File: src/rtl/y86_pkg.sv
// Shared constants for the Y86-64 pipeline control slice.
// Holds the instruction codes, register IDs and status codes observed at the stage boundaries,
// plus the state encoding of the pipeline control sequencer.
package y86_pkg;

  // Instruction codes
  localparam logic [3:0] IMRMOVQ = 4'h5;
  localparam logic [3:0] IJXX    = 4'h7;
  localparam logic [3:0] ICALL   = 4'h8;
  localparam logic [3:0] IRET    = 4'h9;
  localparam logic [3:0] IPUSHQ  = 4'hA;
  localparam logic [3:0] IPOPQ   = 4'hB;

  // Register IDs
  localparam logic [3:0] RRSP  = 4'h4;
  localparam logic [3:0] RNONE = 4'hF;

  // Status codes
  localparam logic [3:0] SAOK = 4'h1;
  localparam logic [3:0] SHLT = 4'h2;
  localparam logic [3:0] SADR = 4'h3;
  localparam logic [3:0] SINS = 4'h4;

  typedef enum logic [1:0] {
    StRun     = 2'd0,
    StRetWait = 2'd1,
    StHalt    = 2'd2
  } state_e;

endpackage

File: src/rtl/y86_sat_cnt.sv
// Saturating up-counter used for the pipeline performance counters.
// Ports:
//   clk_i  - clock
//   rst_i  - synchronous active-high reset, clears the count
//   inc_i  - add one this cycle (ignored once the count is all-ones)
//   cnt_o  - current count
module y86_sat_cnt #(
  parameter int unsigned W = 32
) (
  input  logic         clk_i,
  input  logic         rst_i,
  input  logic         inc_i,
  output logic [W-1:0] cnt_o
);

  logic [W-1:0] r_cnt;

  always_ff @(posedge clk_i) begin
    if (rst_i) begin
      r_cnt <= '0;
    end else if (inc_i && (r_cnt != '1)) begin
      r_cnt <= r_cnt + W'(1);
    end
  end

  assign cnt_o = r_cnt;

endmodule

File: src/rtl/y86_pipe_ctrl.sv
// Pipeline control unit for the five-stage Y86-64 pipeline.
// Decodes load/use, mispredict, ret and exception conditions from the stage boundaries and
// drives the stall/bubble controls of the F/D/E/M/W registers. Owns the ret-drain sequencer,
// the halt state and three saturating performance counters.
// Ports:
//   clk_i, rst_i                  - clock, synchronous active-high reset
//   D_icode_i, d_srcA_i, d_srcB_i - instruction in decode and its source registers
//   E_icode_i, E_dstM_i, e_Cnd_i  - instruction in execute, its load target, branch outcome
//   m_stat_i, W_stat_i            - status from memory stage and in the W register
//   F_stall_o .. W_stall_o        - pipeline register controls (combinational)
//   halted_o                      - unit is in the halt state
//   cycle_cnt_o, stall_cnt_o, bubble_cnt_o - saturating performance counters
module y86_pipe_ctrl
  import y86_pkg::*;
#(
  parameter int unsigned CNT_W       = 32,
  parameter int unsigned RET_BUBBLES = 3
) (
  input  logic             clk_i,
  input  logic             rst_i,
  input  logic [3:0]       D_icode_i,
  input  logic [3:0]       d_srcA_i,
  input  logic [3:0]       d_srcB_i,
  input  logic [3:0]       E_icode_i,
  input  logic [3:0]       E_dstM_i,
  input  logic             e_Cnd_i,
  input  logic [3:0]       m_stat_i,
  input  logic [3:0]       W_stat_i,
  output logic             F_stall_o,
  output logic             D_stall_o,
  output logic             D_bubble_o,
  output logic             E_bubble_o,
  output logic             M_bubble_o,
  output logic             W_stall_o,
  output logic             halted_o,
  output logic [CNT_W-1:0] cycle_cnt_o,
  output logic [CNT_W-1:0] stall_cnt_o,
  output logic [CNT_W-1:0] bubble_cnt_o
);

  // The cycle that detects the ret is the first bubble, so the counter holds the remaining ones.
  localparam logic [1:0] RetLoad = 2'(RET_BUBBLES - 1);

  state_e     r_state, w_state_d;
  logic [1:0] r_ret_cnt, w_ret_cnt_d;

  logic w_lu, w_mp, w_exc_m, w_exc_w;
  logic w_cyc_inc, w_stall_inc, w_bub_inc;

  assign w_lu = ((E_icode_i == IMRMOVQ) || (E_icode_i == IPOPQ)) && (E_dstM_i != RNONE) &&
                ((E_dstM_i == d_srcA_i) || (E_dstM_i == d_srcB_i));
  assign w_mp    = (E_icode_i == IJXX) && !e_Cnd_i;
  assign w_exc_m = (m_stat_i != SAOK);
  assign w_exc_w = (W_stat_i != SAOK);

  always_comb begin
    F_stall_o   = 1'b0;
    D_stall_o   = 1'b0;
    D_bubble_o  = 1'b0;
    E_bubble_o  = 1'b0;
    M_bubble_o  = 1'b0;
    W_stall_o   = 1'b0;
    halted_o    = 1'b0;
    w_cyc_inc   = 1'b0;
    w_stall_inc = 1'b0;
    w_bub_inc   = 1'b0;
    w_state_d   = r_state;
    w_ret_cnt_d = r_ret_cnt;

    if (rst_i) begin
      D_bubble_o  = 1'b1;
      E_bubble_o  = 1'b1;
      M_bubble_o  = 1'b1;
      w_state_d   = StRun;
      w_ret_cnt_d = 2'd0;
    end else begin
      case (r_state)
        StRun: begin
          w_cyc_inc = 1'b1;
          if (w_exc_w) begin
            F_stall_o  = 1'b1;
            D_stall_o  = 1'b1;
            E_bubble_o = 1'b1;
            M_bubble_o = 1'b1;
            W_stall_o  = 1'b1;
            w_state_d  = StHalt;
          end else begin
            if (w_mp) begin
              // Squashes D as well, so a ret there never starts its drain.
              D_bubble_o = 1'b1;
              E_bubble_o = 1'b1;
              w_bub_inc  = 1'b1;
            end else if (w_lu) begin
              // A ret in D is held here and starts its drain once the hazard clears.
              F_stall_o   = 1'b1;
              D_stall_o   = 1'b1;
              E_bubble_o  = 1'b1;
              w_stall_inc = 1'b1;
            end else if (D_icode_i == IRET) begin
              F_stall_o  = 1'b1;
              D_bubble_o = 1'b1;
              w_bub_inc  = 1'b1;
              if (RetLoad != 2'd0) begin
                w_ret_cnt_d = RetLoad;
                w_state_d   = StRetWait;
              end
            end
            // Faulting instruction in M: keep its store out of memory state.
            if (w_exc_m) begin
              M_bubble_o = 1'b1;
            end
          end
        end
        StRetWait: begin
          w_cyc_inc = 1'b1;
          if (w_exc_w) begin
            F_stall_o   = 1'b1;
            D_stall_o   = 1'b1;
            E_bubble_o  = 1'b1;
            M_bubble_o  = 1'b1;
            W_stall_o   = 1'b1;
            w_ret_cnt_d = 2'd0;
            w_state_d   = StHalt;
          end else begin
            F_stall_o   = 1'b1;
            D_bubble_o  = 1'b1;
            w_bub_inc   = 1'b1;
            w_ret_cnt_d = r_ret_cnt - 2'd1;
            // The cycle that drains the count to zero is the last bubble.
            if (w_ret_cnt_d == 2'd0) begin
              w_state_d = StRun;
            end
          end
        end
        StHalt: begin
          F_stall_o  = 1'b1;
          D_stall_o  = 1'b1;
          E_bubble_o = 1'b1;
          M_bubble_o = 1'b1;
          W_stall_o  = 1'b1;
          halted_o   = 1'b1;
        end
        default: begin
          w_state_d   = StRun;
          w_ret_cnt_d = 2'd0;
        end
      endcase
    end
  end

  always_ff @(posedge clk_i) begin
    if (rst_i) begin
      r_state   <= StRun;
      r_ret_cnt <= 2'd0;
    end else begin
      r_state   <= w_state_d;
      r_ret_cnt <= w_ret_cnt_d;
    end
  end

  y86_sat_cnt #(
    .W(CNT_W)
  ) u_cycle_cnt (
    .clk_i (clk_i),
    .rst_i (rst_i),
    .inc_i (w_cyc_inc),
    .cnt_o (cycle_cnt_o)
  );

  y86_sat_cnt #(
    .W(CNT_W)
  ) u_stall_cnt (
    .clk_i (clk_i),
    .rst_i (rst_i),
    .inc_i (w_stall_inc),
    .cnt_o (stall_cnt_o)
  );

  y86_sat_cnt #(
    .W(CNT_W)
  ) u_bubble_cnt (
    .clk_i (clk_i),
    .rst_i (rst_i),
    .inc_i (w_bub_inc),
    .cnt_o (bubble_cnt_o)
  );

endmodule
File: config.mk
export PLATFORM = asap7
export DESIGN_NAME = y86_pipe_ctrl
export DESIGN_NICKNAME = d
export VERILOG_FILES = /design/src/rtl/y86_pkg.sv /design/src/rtl/y86_sat_cnt.sv /design/src/rtl/y86_pipe_ctrl.sv
export SDC_FILE = /design/constraint.sdc
export NUM_CORES = 1
export LEC_CHECK = 0
export BUFFER_PORTS_ARGS = -buffer_cell BUFx4_ASAP7_75t_R
export CORE_MARGIN = 1
export CORE_UTILIZATION = 35
export CORNER = BC
export CTS_CLUSTER_SIZE = 10
export DETAILED_ROUTE_END_ITERATION = 10
export PLACE_DENSITY = 0.54
export SYNTH_ARGS = -nofsm -noshare
export SYNTH_HDL_FRONTEND = slang
export SYNTH_SLANG_ARGS = --single-unit
File: constraint.sdc
# times in ps, capacitances in fF
create_clock -name clk_i -period 357 [get_ports clk_i]
set_input_delay 35.7 -clock clk_i [delete_from_list [all_inputs] [get_ports clk_i]]
set_output_delay 35.7 -clock clk_i [all_outputs]
set_load 10 [all_outputs]
# Word level (Yosys, flattened, before mapping)
# Index checks and enable logic that the tools add are counted.
[word_totals]
ff_bits = 100
inputBits = 31
mem_bits_rw = 0
elab_cells = 96
latchBits = 0
memories = 0
rom_bits = 0
[op_classes]
addsub = 4
bitwise = 1
mux = 49
magnitude_cmp = 0
n_eq_ne = 22
n_div = 0
reduce_logical = 15
n_shift = 0
n_mul = 0
[ops]
columns = ["operator", "n"]
rows = [
  ["$add A32 B1 Y32 const B", 3],
  ["$ne A32 B32 Y1 const B", 3],
  ["$mux W1", 30],
  ["$mux W2", 11],
  ["$ne A3 B3 Y1 const B", 4],
  ["$pmux W2 S3", 2],
  ["$reduce_and A5 Y1", 2],
  ["$pmux W1 S3", 3],
  ["$eq A4 B3 Y1 const B", 2],
  ["$eq A4 B4 Y1", 2],
  ["$eq A4 B4 Y1 const B", 2],
  ["$ne A2 B2 Y1 const B", 4],
  ["$ne A4 B1 Y1 const B", 2],
  ["$logic_and A1 B1 Y1", 6],
  ["$pmux W1 S2", 3],
  ["$logic_not A2 Y1", 2],
  ["$ne A4 B4 Y1 const B", 1],
  ["$reduce_or A2 Y1", 2],
  ["$eq A2 B1 Y1 const B", 1],
  ["$eq A2 B2 Y1 const B", 1],
  ["$logic_or A1 B1 Y1", 2],
  ["$sub A2 B1 Y2 const B", 1],
  ["$logic_not A1 Y1", 1],
  ["$not A1 Y1", 1],
]

# Depth between registers and ports, before layout
# Gate-level depths: netlist of the first run.
[depth]
depth_word = 10
mapped_depth = 9

# Hierarchy
# From an unflattened synthesis of the first run, not the netlist that was laid out.
[hier_totals]
cells_unflattened = 680
hier_area_um2 = 84.389
[modules_own_cells]
columns = ["module", "seq_area_each_um2", "cells_per_inst", "area_per_inst_um2", "instances"]
rows = [
  ["y86_sat_cnt (u_bubble_cnt ...)", 9.331, 198, 24.903, 2],
  ["y86_sat_cnt (u_stall_cnt)", 9.331, 204, 25.413, 1],
  ["y86_pipe_ctrl", 1.166, 80, 9.171, 1],
]

# Worst setup path before layout of the first run
# No wires, ideal clock.
[synth_path]
path_type = "register to register"
start = "reg u_stall_cnt.r_cnt[2], in the netlist u_stall_cnt.cnt_o[2]"
end = "reg u_stall_cnt.r_cnt[31], in the netlist u_stall_cnt.cnt_o[31]"
setup_time_ps = 14.1
arrival_ps = 266.5
n_path_buf = 1
required_time_ps = 342.9
path_stages_with_launch = 9
path_slack_ps = 76.5
path_cell_list = "DFFHQNx1 > OR5x1 > OR5x1 > BUFx6f > OR3x1 > OR5x2 > OR3x1 > OR3x1 > AOI21x1"
[synth_between]
elab_chain_len = 2
elab_cells_between_ends = 3
[synth_rtl]
columns = ["element", "line", "source"]
rows = [
  ["from (decl)", "y86_sat_cnt.sv:16", "logic [W-1:0] r_cnt;"],
  ["from (signal assigned)", "y86_sat_cnt.sv:22", "r_cnt <= r_cnt + W'(1);"],
  ["parallel branches: the longest is 2 deep, another holds $add A32 B1 Y32", "n/a", ""],
]
# Parallel ways; which one is timed is not known.
# A chain may end at the register's enable or synchronous reset.

# Worst setup path after layout of the first run
[layout_path]
start = "reg u_bubble_cnt.r_cnt[7], in the netlist u_bubble_cnt.cnt_o[7]"
end = "reg u_bubble_cnt.r_cnt[1], in the netlist u_bubble_cnt.cnt_o[1]"
[layout_between]
elab_chain_len = 2
[layout_rtl]
columns = ["element", "line", "source"]
rows = [
  ["from (decl)", "y86_sat_cnt.sv:16", ""],
  ["from (signal assigned)", "y86_sat_cnt.sv:22", ""],
  ["$ne A32 B32 Y1", "y86_sat_cnt.sv:21", "end else if (inc_i && (r_cnt != '1)) begin"],
  ["$logic_and A1 B1 Y1", "y86_sat_cnt.sv:21", ""],
]
# No other way between the ends.

==> metrics.txt, run 1 <==
outcome complete, no violations; shortest clock period the worst path allows after layout 303 ps; type of the worst min-delay path input pin to flip-flop; #FFs+latches synth 100; final net count 792; number of max-cap violations 0; highest fanout seen on the critical path 25; aggregate global-route resource usage 7.18%; final cycle utilization of the critical path 84.8%; CTS tree done; die height 16.9 µm; async set or reset register ratio after synthesis 0%; data required time at the worst endpoint 401 ps; cell accounting for the most synthesized area DFFHQNx1_ASAP7_75t_R; sum of negative setup slack 0 ps; standby leakage power 62.5 nW; clock edge transition at the registers on the reported setup and hold paths 23 ps; effective utilization at floorplan 35.8%; diodes inserted 0; routed length per instance 1.92 µm; startpoint of the most critical register-to-register path u_bubble_cnt.cnt_o[7]; clock sink total 100; Syn-to-layout area delta 21.9%; iteration count of the initial detailed-routing pass 4; critical path startpoint u_bubble_cnt.cnt_o[7]; post-cts repair resize count 0; Mapped Avg Cell Area 0.123 µm²; list of most frequent post-synthesis cells INVx1_ASAP7_75t_R, DFFHQNx1_ASAP7_75t_R, OR3x1_ASAP7_75t_R; top-count cell post-synth INVx1_ASAP7_75t_R; # port buffers 133; total core area 217 µm²; nets in the synthesized netlist 664; Slew @ Worst Pin 127 ps; final max-slew violation count 0; start-to-end type of the worst setup path flip-flop to flip-flop; number of global-route vias before repair 5575; setup repair after global routing missed its margin false; final global-route overflow total 0; chain of cells forming the critical path OR4x1 -> OR4x1 -> OR5x1 -> OR2x2 -> NAND3x2 -> BUFx6f -> OA21x2 -> OA21x2; DRC violations left 0; later-pin clock latency in the skew report 50 ps; post-route antenna net violation count 0; count of final hold-check violations 0; relative max-transition margin 60.3%; Most used DFF post-synth DFFHQNx1_ASAP7_75t_R; buffer count from post-CTS setup fixing 0; highest clock rate 3300 MHz; DP Wirelength 1.28 mm; largest net degree at the start of global routing 68; first-pass GRT wire length 2.70 mm; via count of the routed design 5928; iteration-0 DRC count of the detailed router 159; top-level I/O count 134; number of buffers on the longest clock path 2; detailed-route wire length 1.68 mm; buffering stage count on the worst path with inverters included 1; netlist area before placement 77.6 µm²; share of cells above drive strength 1 36.5%; worst vdd ir 0.00220 V; area of the die 285 µm²; number of library cell types mapped by synthesis 34; number of buffers added by the clock tree synthesis step 9; final core utilization 43.7%; synthesized instance count 633; last weighted congestion value of the routability-driven placer 0.532; total power per unit cell area 7480 mW/mm²; routed vias/inst 6.79; H-tree depth 3; multi-input logic area 41.5 µm²; area taken by flip-flops and latches 29.2 µm²; CP Capture Type flip-flop; Worst Setup Start Kind flip-flop; highest-delay cell along the critical path DFFHQNx1_ASAP7_75t_R; HP Start rst_i; largest delay contributor family on the critical path simple AND/OR/NAND/NOR gates; FILL cells 1133; die outline width 16.9 µm; skew final 4.23 ps; sequential fraction of the synthesis area 37.6%; Final Setup Violations 0; highest cell delay on the worst timing path 53 ps; total number of yosys warnings 1; post-cts hold buffer count 0; top area cells in the synthesized netlist DFFHQNx1_ASAP7_75t_R, OR3x1_ASAP7_75t_R, INVx1_ASAP7_75t_R, OR4x1_ASAP7_75t_R, XNOR2x2_ASAP7_75t_R; number of core rows 54; area share of the largest cell type after synthesis 37.6%; CP arrival 346 ps; cell chosen for the clock root BUFx4_ASAP7_75t_R
final cells by class:
type,instances,area share (%)
tap,108,3.33
timing repair buffer,140,15.1
inverter,115,5.33
sequential,100,30.8
clock buffer,12,1.29
clock inverter,3,0.277
multi-input combinational,395,43.9
sequential cells by signal, summed over array words and instances, names as in the netlist:
name                count
r_ret_cnt               2
u_cycle_cnt.cnt_o      32
u_stall_cnt.cnt_o      32
r_state                 2
u_bubble_cnt.cnt_o     32
where the power goes:
part	internal, mW	switching, mW
clock	0.0834	0.146
sequential	0.420	0.00160
combinational	0.0257	0.0308
worst register-to-register path, stage delays in order (launching register included):
cell                  delay [ps]
DFFHQNx1_ASAP7_75t_R          53
OR4x1_ASAP7_75t_R             39
OR4x1_ASAP7_75t_R             32
OR5x1_ASAP7_75t_R             46
OR2x2_ASAP7_75t_R             28
NAND3x2_ASAP7_75t_R           27
BUFx6f_ASAP7_75t_R            28
OA21x2_ASAP7_75t_R            30
OA21x2_ASAP7_75t_R            15
cells in the final DEF (no fill, tap or decap), types with 2 or more instances in the layout:
cell / count
OR5x1_ASAP7_75t_R: 14
AND3x1_ASAP7_75t_R: 38
AND4x1_ASAP7_75t_R: 5
DFFHQNx1_ASAP7_75t_R: 100
BUFx3_ASAP7_75t_R: 6
OR4x1_ASAP7_75t_R: 41
AOI211x1_ASAP7_75t_R: 4
OA21x2_ASAP7_75t_R: 13
BUFx4_ASAP7_75t_R: 142
INVx1_ASAP7_75t_R: 114
NOR3x1_ASAP7_75t_R: 3
NAND2x1_ASAP7_75t_R: 33
AND2x2_ASAP7_75t_R: 30
AND5x1_ASAP7_75t_R: 3
BUFx4f_ASAP7_75t_R: 2
NOR2x1_ASAP7_75t_R: 12
OR3x1_ASAP7_75t_R: 59
XOR2x2_ASAP7_75t_R: 8
OAI21x1_ASAP7_75t_R: 30
OR2x2_ASAP7_75t_R: 21
OA211x2_ASAP7_75t_R: 25
AOI21x1_ASAP7_75t_R: 6
INVx3_ASAP7_75t_R: 2
AO21x1_ASAP7_75t_R: 15
XNOR2x2_ASAP7_75t_R: 22
XNOR2x1_ASAP7_75t_R: 5
through the flow:
| step | hold WS (ps) | setup WS, ps | instance area (µm²) | cells | total power, mW |
|---|---|---|---|---|---|
| floorplan | 36.9 | 76.5 | 77.6 | 633 | 0.475 |
| CTS | 10.8 | 56.0 | 94.6 | 873 | 0.712 |
| global placement | 40.0 | 59.7 | 93.1 | 858 | 0.495 |
| detailed placement | 40.3 | 54.9 | 93.1 | 858 | 0.496 |
| global route | 10.4 | 45.2 | 94.6 | 873 | 0.725 |
| finish | 11.9 | 54.2 | 94.6 | 873 | 0.707 |
cell families (layout without fill, tap and decap cells):
kind of cell	Yosys count	after routing	share of synthesized area [%]
xor gates and xnor gates	35	35	7.33
and+or+nand+nor	264	264	32.0
buffers and inverters	138	270	8.91
AOI/OAI and AO/OA	96	96	14.1
DFF	100	100	37.6
routing by layer:
| layer | part of all wire [%] | wire, µm | GRT usage, % |
|---|---|---|---|
| M2 | 41 | 696 | 16.7 |
| M3 | 45 | 750 | 13.1 |
| M4 | 11 | 177 | 3.35 |
| M5 | 3.2 | 54 | 2.27 |
| M6 | 0 | 0 | 0 |
| M7 | 0 | 0 | 0 |
path summary, 6_finish.rpt:
| check | end | slack, ps | cells after the start |
|---|---|---|---|
| max reg2reg | u_bubble_cnt.cnt_o[1] | 54 | 8 |
| min reg2reg | u_bubble_cnt.cnt_o[31] | 40 | 1 |
| min | u_cycle_cnt.cnt_o[24] | 12 | 2 |
| max | u_bubble_cnt.cnt_o[1] | 54 | 8 |
No activity file was read; power rests on OpenSTA's default activity.
==> run 2: changes to the inputs <==
--- a/config.mk
+++ b/config.mk
@@ -11,7 +11,7 @@
 export CORNER = BC
 export CTS_CLUSTER_SIZE = 10
 export DETAILED_ROUTE_END_ITERATION = 10
-export PLACE_DENSITY = 0.54
+export PLACE_DENSITY = 0.56
 export SYNTH_ARGS = -nofsm -noshare
 export SYNTH_HDL_FRONTEND = slang
 export SYNTH_SLANG_ARGS = --single-unit
==> constraint.sdc (replaced) <==
# times in ps, capacitances in fF
create_clock -name clk_i -period 245 [get_ports clk_i]
set_input_delay 24.5 -clock clk_i [delete_from_list [all_inputs] [get_ports clk_i]]
set_output_delay 24.5 -clock clk_i [all_outputs]
set_load 10 [all_outputs]
==> run 2 against run 1 <==
The run now ends with negative setup slack unresolved. Via count up 8.9%. Cell count rose by 15%. Largest power group unchanged. Count of clock-buffer cells in the layout rose by 1.
==> metrics.txt, run 2 (synthesis gave the netlist of run 1 again) <==
non-filler cells in the finished layout 1007 (was 873); via count of the routed design 6455 (was 5928); Syn-to-layout area delta 39.3% (was 21.9%); M4 layer usage reported by global route 3.74% (was 3.35%); count of cells along the worst register-to-register path 7 (was 8); CTS tree done (unchanged); Worst Setup Start Kind flip-flop (unchanged); relative contribution of sequential cells to total power 58.6% (was 59.6%); clock sink total 100 (unchanged); die outline width 16.9 µm (unchanged); clock edge transition at the registers on the reported setup and hold paths 22 ps (was 23 ps); highest fanout seen on the critical path 7 (was 25); outcome complete, but fails checks (was complete, no violations); combinational share of power 9.3% (was 8.0%); number of max-cap violations 0 (unchanged); largest net degree at the start of global routing 58 (was 68); H-tree depth 3 (unchanged); DP Wirelength 1.45 mm (was 1.28 mm); PnR Total Power 1.04 mW (was 0.707 mW); final global-route overflow total 0 (unchanged); later-pin clock latency in the skew report 51 ps (was 50 ps); Setup WS post-layout -11.6 ps (was 54.2 ps); final worst hold slack 14.6 ps (was 11.9 ps); total power per unit cell area 9660 mW/mm² (was 7480 mW/mm²); number of buffers added by the clock tree synthesis step 9 (unchanged); relative max-transition margin 63.9% (was 60.3%); start-to-end type of the worst setup path flip-flop to flip-flop (unchanged); largest delay contributor family on the critical path simple AND/OR/NAND/NOR gates (unchanged); Worst R2R Setup Slack -12 ps (was 54 ps); timing endpoint of the critical path u_stall_cnt.cnt_o[31] (was u_bubble_cnt.cnt_o[1]); CP arrival 295 ps (was 346 ps); total number of cells along the worst setup path 7 (was 8); final max-slew violation count 0 (unchanged); worst vdd ir 0.00317 V (was 0.00220 V); skew final 3.85 ps (was 4.23 ps); iteration count of the initial detailed-routing pass 4 (unchanged); buffering stage count on the worst path with inverters included 0 (was 1); standby leakage power 85.6 nW (was 62.5 nW); detailed-route wire length 1.84 mm (was 1.68 mm); leading cell types in the layout, fill and taps excluded BUFx4_ASAP7_75t_R, BUFx3_ASAP7_75t_R, INVx1_ASAP7_75t_R, DFFHQNx1_ASAP7_75t_R, OR3x1_ASAP7_75t_R (was BUFx4_ASAP7_75t_R, INVx1_ASAP7_75t_R, DFFHQNx1_ASAP7_75t_R, OR3x1_ASAP7_75t_R, OR4x1_ASAP7_75t_R); chain of cells forming the critical path OR5x1 -> OR5x1 -> OR3x1 -> OR5x2 -> OR3x1 -> OR3x1 -> AOI21x1 (was OR4x1 -> OR4x1 -> OR5x1 -> OR2x2 -> NAND3x2 -> BUFx6f -> OA21x2 -> OA21x2); aggregate global-route resource usage 8.02% (was 7.18%); CP Capture Type flip-flop (unchanged); GR M2 Demand/Resource 17.9% (was 16.7%); total core area 217 µm² (unchanged); critical path startpoint u_stall_cnt.cnt_o[4] (was u_bubble_cnt.cnt_o[7]); highest cell delay on the worst timing path 48 ps (was 53 ps); final cycle utilization of the critical path 105% (was 84.8%); diodes inserted 0 (unchanged); post-route antenna net violation count 0 (unchanged); count of final hold-check violations 0 (unchanged); endpoint of the worst-slack reg-to-reg timing path u_stall_cnt.cnt_o[31] (was u_bubble_cnt.cnt_o[1]); number of buffers on the longest clock path 2 (unchanged); die height 16.9 µm (unchanged); # port buffers 133 (unchanged); setup repair after global routing missed its margin true (was false); type of the worst min-delay path input pin to flip-flop (unchanged); most common library cell in the layout ignoring fill and taps BUFx4_ASAP7_75t_R (unchanged); proportion of total power due to net switching 25.2% (about the same); DRC violations left 0 (unchanged); startpoint of the most critical register-to-register path u_stall_cnt.cnt_o[4] (was u_bubble_cnt.cnt_o[7]); routed vias/inst 6.41 (was 6.79); highest-delay cell along the critical path OR5x2_ASAP7_75t_R (was DFFHQNx1_ASAP7_75t_R); number of global-route vias before repair 6443 (was 5575); Slew @ Worst Pin 115 ps (was 127 ps); iteration-0 DRC count of the detailed router 92 (was 159); peak-usage layer in the global routing report M2 (unchanged); violated checks negative setup slack; most common cell type on the critical path OR3x1_ASAP7_75t_R; shortest clock period the worst path allows after layout 257 ps (was 303 ps); effective utilization at floorplan 35.8% (unchanged); routed length per instance 1.83 µm (was 1.92 µm); number of core rows 54 (unchanged); grt M3 use 15.6% (was 13.1%); last weighted congestion value of the routability-driven placer 0.542 (was 0.532); final core utilization 49.9% (was 43.7%); dpl cells 971 (was 858); area of the die 285 µm² (unchanged); share of cells above drive strength 1 47.2% (was 36.5%); cell-internal power 0.781 mW (was 0.529 mW); top-level I/O count 134 (unchanged); cell chosen for the clock root BUFx4_ASAP7_75t_R (unchanged); highest clock rate 3900 MHz (was 3300 MHz); part of the power in the clock network 32.1% (was 32.5%); first-pass GRT wire length 3.00 mm (was 2.70 mm); net load switching power 0.264 mW (was 0.179 mW); data required time at the worst endpoint 284 ps (was 401 ps); final net count 925 (was 792); pre-CTS setup slack -13.8 ps (was 54.9 ps); Final Setup Violations 29 (was 0)
-- run 2: final cells by class --
type                    instances  area (µm²)
fillers                      1135         108
multi-input cells             395        42.0
flip-flops and latches        100        29.2
repair buffers                273        27.1
inverters                     115        5.12
well taps                     108        3.15
clock buffers                  13        1.25
clock inverters                 3       0.262
-- run 2: repair_timing --
action,in CTS,in global routing
hold buffers,0,0
pin swaps,24,21
setup buffers,8,8
setup endpoints to repair,52,75
gates cloned,4,0
resized for setup,12,22
-- run 2: metal layers --
metal | part of all wire [%] | wire, µm
M2 | 40 | 741
M3 | 47 | 864
M4 | 9.8 | 180
M5 | 2.8 | 52
M6 | 0 | 0
M7 | 0 | 0
-- run 2: how the worst min path moves through the flow --
stage	slack [ps]	start	endpoint	cells past startpoint
2_1_floorplan	37	u_stall_cnt.cnt_o[31]	u_stall_cnt.cnt_o[31]	1
3_3_place_gp	39	u_bubble_cnt.cnt_o[31]	u_bubble_cnt.cnt_o[31]	1
3_5_place_dp	39	u_bubble_cnt.cnt_o[31]	u_bubble_cnt.cnt_o[31]	1
4_1_cts	15	rst_i	u_cycle_cnt.cnt_o[31]	3
5_1_grt	14	rst_i	u_bubble_cnt.cnt_o[31]	3
6_report	15	rst_i	u_bubble_cnt.cnt_o[31]	3
-- run 2: per-stage QoR --
| step | setup TNS (ps) | area (µm²) |
|---|---|---|
| 5_1_grt | -475 | 108 |
| 4_1_cts | -141 | 107 |
| 6_report | -80.4 | 108 |
| 3_5_place_dp | -388 | 104 |
| 3_3_place_gp | -239 | 104 |
| 2_1_floorplan | -1264 | 78.1 |
-- run 2: tightest hold or removal path: cells and delay by family --
| kind | cells | cell delay [ps] |
|---|---|---|
| compound gates | 1 | 9 |
| buf+inv | 2 | 42 |
-- run 2: power by group through the flow --
| stage | combinational [mW] | sequential, mW | clock [mW] |
|---|---|---|---|
| floorplan | 0.0543 | 0.639 | 0 |
| global placement | 0.0915 | 0.638 | 0 |
| detailed placement | 0.0922 | 0.638 | 0 |
| CTS | 0.0951 | 0.612 | 0.340 |
| global route | 0.101 | 0.612 | 0.355 |
| finish | 0.0970 | 0.612 | 0.335 |
==> run 3: changes to the inputs <==
--- a/config.mk
+++ b/config.mk
@@ -11,7 +11,9 @@
 export CORNER = BC
 export CTS_CLUSTER_SIZE = 10
 export DETAILED_ROUTE_END_ITERATION = 10
-export PLACE_DENSITY = 0.56
+export PLACE_DENSITY = 0.55
 export SYNTH_ARGS = -nofsm -noshare
 export SYNTH_HDL_FRONTEND = slang
+export SYNTH_HIERARCHICAL = 1
+export SYNTH_MINIMUM_KEEP_SIZE = 0
 export SYNTH_SLANG_ARGS = --single-unit
==> run 3 against run 2 <==
Clock power rose by 31%. Critical endpoint is now D_stall_o. Design area rose by 2.9%. Via count rose by 16%. First-iteration DRC count rose by 98%. Count of clock-buffer cells in the layout rose by 2. Worst setup slack improved by 20 ps. Critical path depth fell by 2. The run now ends clean.
==> metrics.txt, run 3 <==
final cycle utilization of the critical path 96.6% (was 105%); top area cells in the synthesized netlist DFFHQNx1_ASAP7_75t_R, OR4x1_ASAP7_75t_R, INVx1_ASAP7_75t_R, OR3x1_ASAP7_75t_R, OA211x2_ASAP7_75t_R (was DFFHQNx1_ASAP7_75t_R, OR3x1_ASAP7_75t_R, INVx1_ASAP7_75t_R, OR4x1_ASAP7_75t_R, XNOR2x2_ASAP7_75t_R); setup repair after global routing missed its margin false (was true); routed length per instance 2.17 µm (was 1.83 µm); buffering stage count on the worst path with inverters included 3 (was 0); number of global-route vias before repair 7141 (was 6443); routed vias/inst 7.25 (was 6.41); chain of cells forming the critical path BUFx3 -> INVx1 -> OR5x1 -> AO32x1 -> BUFx4f (was OR5x1 -> OR5x1 -> OR3x1 -> OR5x2 -> OR3x1 -> OR3x1 -> AOI21x1); fraction of the mapped netlist area in compound gates 21.4% (was 14.1%); diodes inserted 0 (unchanged); top-level I/O count 134 (unchanged); Most used DFF post-synth DFFHQNx1_ASAP7_75t_R (unchanged); die outline width 17.5 µm (was 16.9 µm); CP Capture Type output pin (was flip-flop); number of library cell types mapped by synthesis 38 (was 34); nets in the synthesized netlist 711 (was 664); Setup WS post-layout 8.28 ps (was -11.6 ps); highest cell delay on the worst timing path 43 ps (was 48 ps); number of buffers added by the clock tree synthesis step 9 (unchanged); number of buffers on the longest clock path 2 (unchanged); clock sink total 100 (unchanged); standby leakage power 78.7 nW (was 85.6 nW); aggregate global-route resource usage 8.69% (was 8.02%); highest-delay cell along the critical path DFFHQNx1_ASAP7_75t_R (was OR5x2_ASAP7_75t_R); CTS tree done (unchanged); fraction of synthesized cell area in xor and xnor cells 2.47% (was 7.33%); final global-route overflow total 0 (unchanged); area of the die 307 µm² (was 285 µm²); worst vdd ir 0.00406 V (was 0.00317 V); adder and majority gate portion of the synthesized area 0% (unchanged); sequential fraction of the synthesis area 34.6% (was 37.6%); data required time at the worst endpoint 221 ps (was 284 ps); relative max-transition margin 70.9% (was 63.9%); # port buffers 133 (unchanged); post-layout instance area 111 µm² (was 108 µm²); first-pass GRT wire length 3.48 mm (was 3.00 mm); DP Wirelength 1.74 mm (was 1.45 mm); shortest clock period the worst path allows after layout 237 ps (was 257 ps); count of final hold-check violations 0 (unchanged); die height 17.5 µm (was 16.9 µm); Simple-Gate Fraction of Synth Area 32.1% (was 32.0%); effective utilization at floorplan 35.4% (was 35.8%); iteration count of the initial detailed-routing pass 4 (unchanged); list of most frequent post-synthesis cells INVx1_ASAP7_75t_R, DFFHQNx1_ASAP7_75t_R, OR4x1_ASAP7_75t_R (was INVx1_ASAP7_75t_R, DFFHQNx1_ASAP7_75t_R, OR3x1_ASAP7_75t_R); total power per unit cell area 10300 mW/mm² (was 9660 mW/mm²); total core area 239 µm² (was 217 µm²); synthesized instance count 680 (was 633); via count of the routed design 7457 (was 6455); netlist area before placement 84.4 µm² (was 77.6 µm²); final max-slew violation count 0 (unchanged); Final Setup Violations 0 (was 29); cell accounting for the most synthesized area DFFHQNx1_ASAP7_75t_R (unchanged); top-count cell post-synth INVx1_ASAP7_75t_R (unchanged); most common library cell in the layout ignoring fill and taps BUFx4_ASAP7_75t_R (unchanged); Mapped Avg Cell Area 0.124 µm² (was 0.123 µm²); detailed-route wire length 2.23 mm (was 1.84 mm); type of the worst min-delay path input pin to flip-flop (unchanged); H-tree depth 3 (unchanged); leading cell types in the layout, fill and taps excluded BUFx4_ASAP7_75t_R, INVx1_ASAP7_75t_R, BUFx3_ASAP7_75t_R, DFFHQNx1_ASAP7_75t_R, OR4x1_ASAP7_75t_R (was BUFx4_ASAP7_75t_R, BUFx3_ASAP7_75t_R, INVx1_ASAP7_75t_R, DFFHQNx1_ASAP7_75t_R, OR3x1_ASAP7_75t_R); sum of negative setup slack 0 ps (was -80.4 ps); total number of yosys warnings 35 (was 1); instance area at placement 109 µm² (was 104 µm²); skew final 4.24 ps (was 3.85 ps); number of core rows 57 (was 54); Worst Setup Start Kind flip-flop (unchanged); Slew @ Worst Pin 93.2 ps (was 115 ps); cell chosen for the clock root BUFx4_ASAP7_75t_R (unchanged); number of max-cap violations 0 (unchanged); async set or reset register ratio after synthesis 0% (unchanged); area share of the largest cell type after synthesis 34.6% (was 37.6%); largest delay contributor family on the critical path buffers and inverters (was simple AND/OR/NAND/NOR gates); clock edge transition at the registers on the reported setup and hold paths 22 ps (about the same); Syn-to-layout area delta 31.8% (was 39.3%); post-route antenna net violation count 0 (unchanged); #FFs+latches synth 100 (unchanged); highest clock rate 4220 MHz (was 3900 MHz); DRC violations left 0 (unchanged); CP arrival 212 ps (was 295 ps); later-pin clock latency in the skew report 50 ps (was 51 ps); main combinational cell family by area after synthesis simple AND/OR/NAND/NOR gates (unchanged); iteration-0 DRC count of the detailed router 182 (was 92); last weighted congestion value of the routability-driven placer 0.582 (was 0.542); share of cells above drive strength 1 40.2% (was 47.2%); final net count 940 (was 925); highest fanout seen on the critical path 5 (was 7); largest net degree at the start of global routing 51 (was 58); pre-CTS setup slack -20.5 ps (was -13.8 ps); outcome complete, no violations (was complete, but fails checks); start-to-end type of the worst setup path flip-flop to output pin (was flip-flop to flip-flop); PnR Total Power 1.15 mW (was 1.04 mW)
[run 3: changes by cell type in the layout (fill, tap and decap cells not counted), moves of 13 or more]
cell / delta
OR4x1_ASAP7_75t_R: +29
NAND2x1_ASAP7_75t_R: -24
BUFx6f_ASAP7_75t_R: -19
INVx1_ASAP7_75t_R: +18
XNOR2x2_ASAP7_75t_R: -17
NOR2x1_ASAP7_75t_R: +15
AND2x2_ASAP7_75t_R: -14
AOI211x1_ASAP7_75t_R: +14
AOI221x1_ASAP7_75t_R: +13
[run 3: power by group]
part           internal [mW]  switching [mW]  leakage [nW]  total, mW
registers              0.611        0.000798          16.5      0.612
clock network          0.224           0.216          1.86      0.440
logic                 0.0452          0.0491          60.4     0.0943
total                  0.881           0.266          78.7       1.15
[run 3: final cells by class]
cell class,instances,area (µm²)
fill,1239,127
multi-input combinational,425,47.5
sequential,100,29.2
timing repair buffer,243,23.4
inverter,130,5.70
tap,114,3.32
clock buffer,15,2.13
clock inverter,1,0.0729
[run 3: stage by stage]
| stage | hold WS (ps) | cells | utilization (%) |
|---|---|---|---|
| after floorplan | 29.3 | 680 | - |
| after global placement | 36.8 | 1007 | 45.5 |
| after detailed placement | 37.8 | 1007 | 45.5 |
| after CTS | 14.5 | 1023 | 46.4 |
| after global routing | 14.8 | 1028 | 46.6 |
| final | 14.5 | 1028 | 46.6 |
[run 3: cells by family after synthesis]
group / count (synthesis)
xor+xnor: 13
compound gates: 138
simple gates: 274
flops: 100
buf+inv: 155
[run 3: path summary, 6_finish.rpt]
kind | cells after the start | slack, ps | to | start
worst max-delay path | 5 | 8 | D_stall_o | r_state[1]
worst min-delay path | 3 | 14 | u_stall_cnt/cnt_o[31] | rst_i
worst max register to register | 7 | 9 | u_bubble_cnt/cnt_o[18] | r_state[1]
worst min register to register | 1 | 38 | u_cycle_cnt/cnt_o[31] | u_cycle_cnt/cnt_o[31]
[run 3: tightest hold or removal path: stages]
cell and delay (ps):
BUFx4_ASAP7_75t_R 15, BUFx6f_ASAP7_75t_R 26, AOI21x1_ASAP7_75t_R 10
[run 3: repair_timing]
| item | 4_1_cts | 5_1_grt |
|---|---|---|
| resized for setup | 0 | 1 |
| setup buffers | 0 | 5 |
| endpoints found under the setup margin | 0 | 2 |
| hold buffers | 0 | 0 |
[run 3: per-layer routing]
| metal | vias up | wire (µm) | track usage (%) |
|---|---|---|---|
| M1 | 2925 | - | - |
| M2 | 3967 | 890 | 20.3 |
| M3 | 466 | 1060 | 17.1 |
| M4 | 97 | 181 | 2.10 |
| M5 | 2 | 95 | 2.97 |
| M6 | 0 | 3 | 0 |
| M7 | - | 0 | 0 |
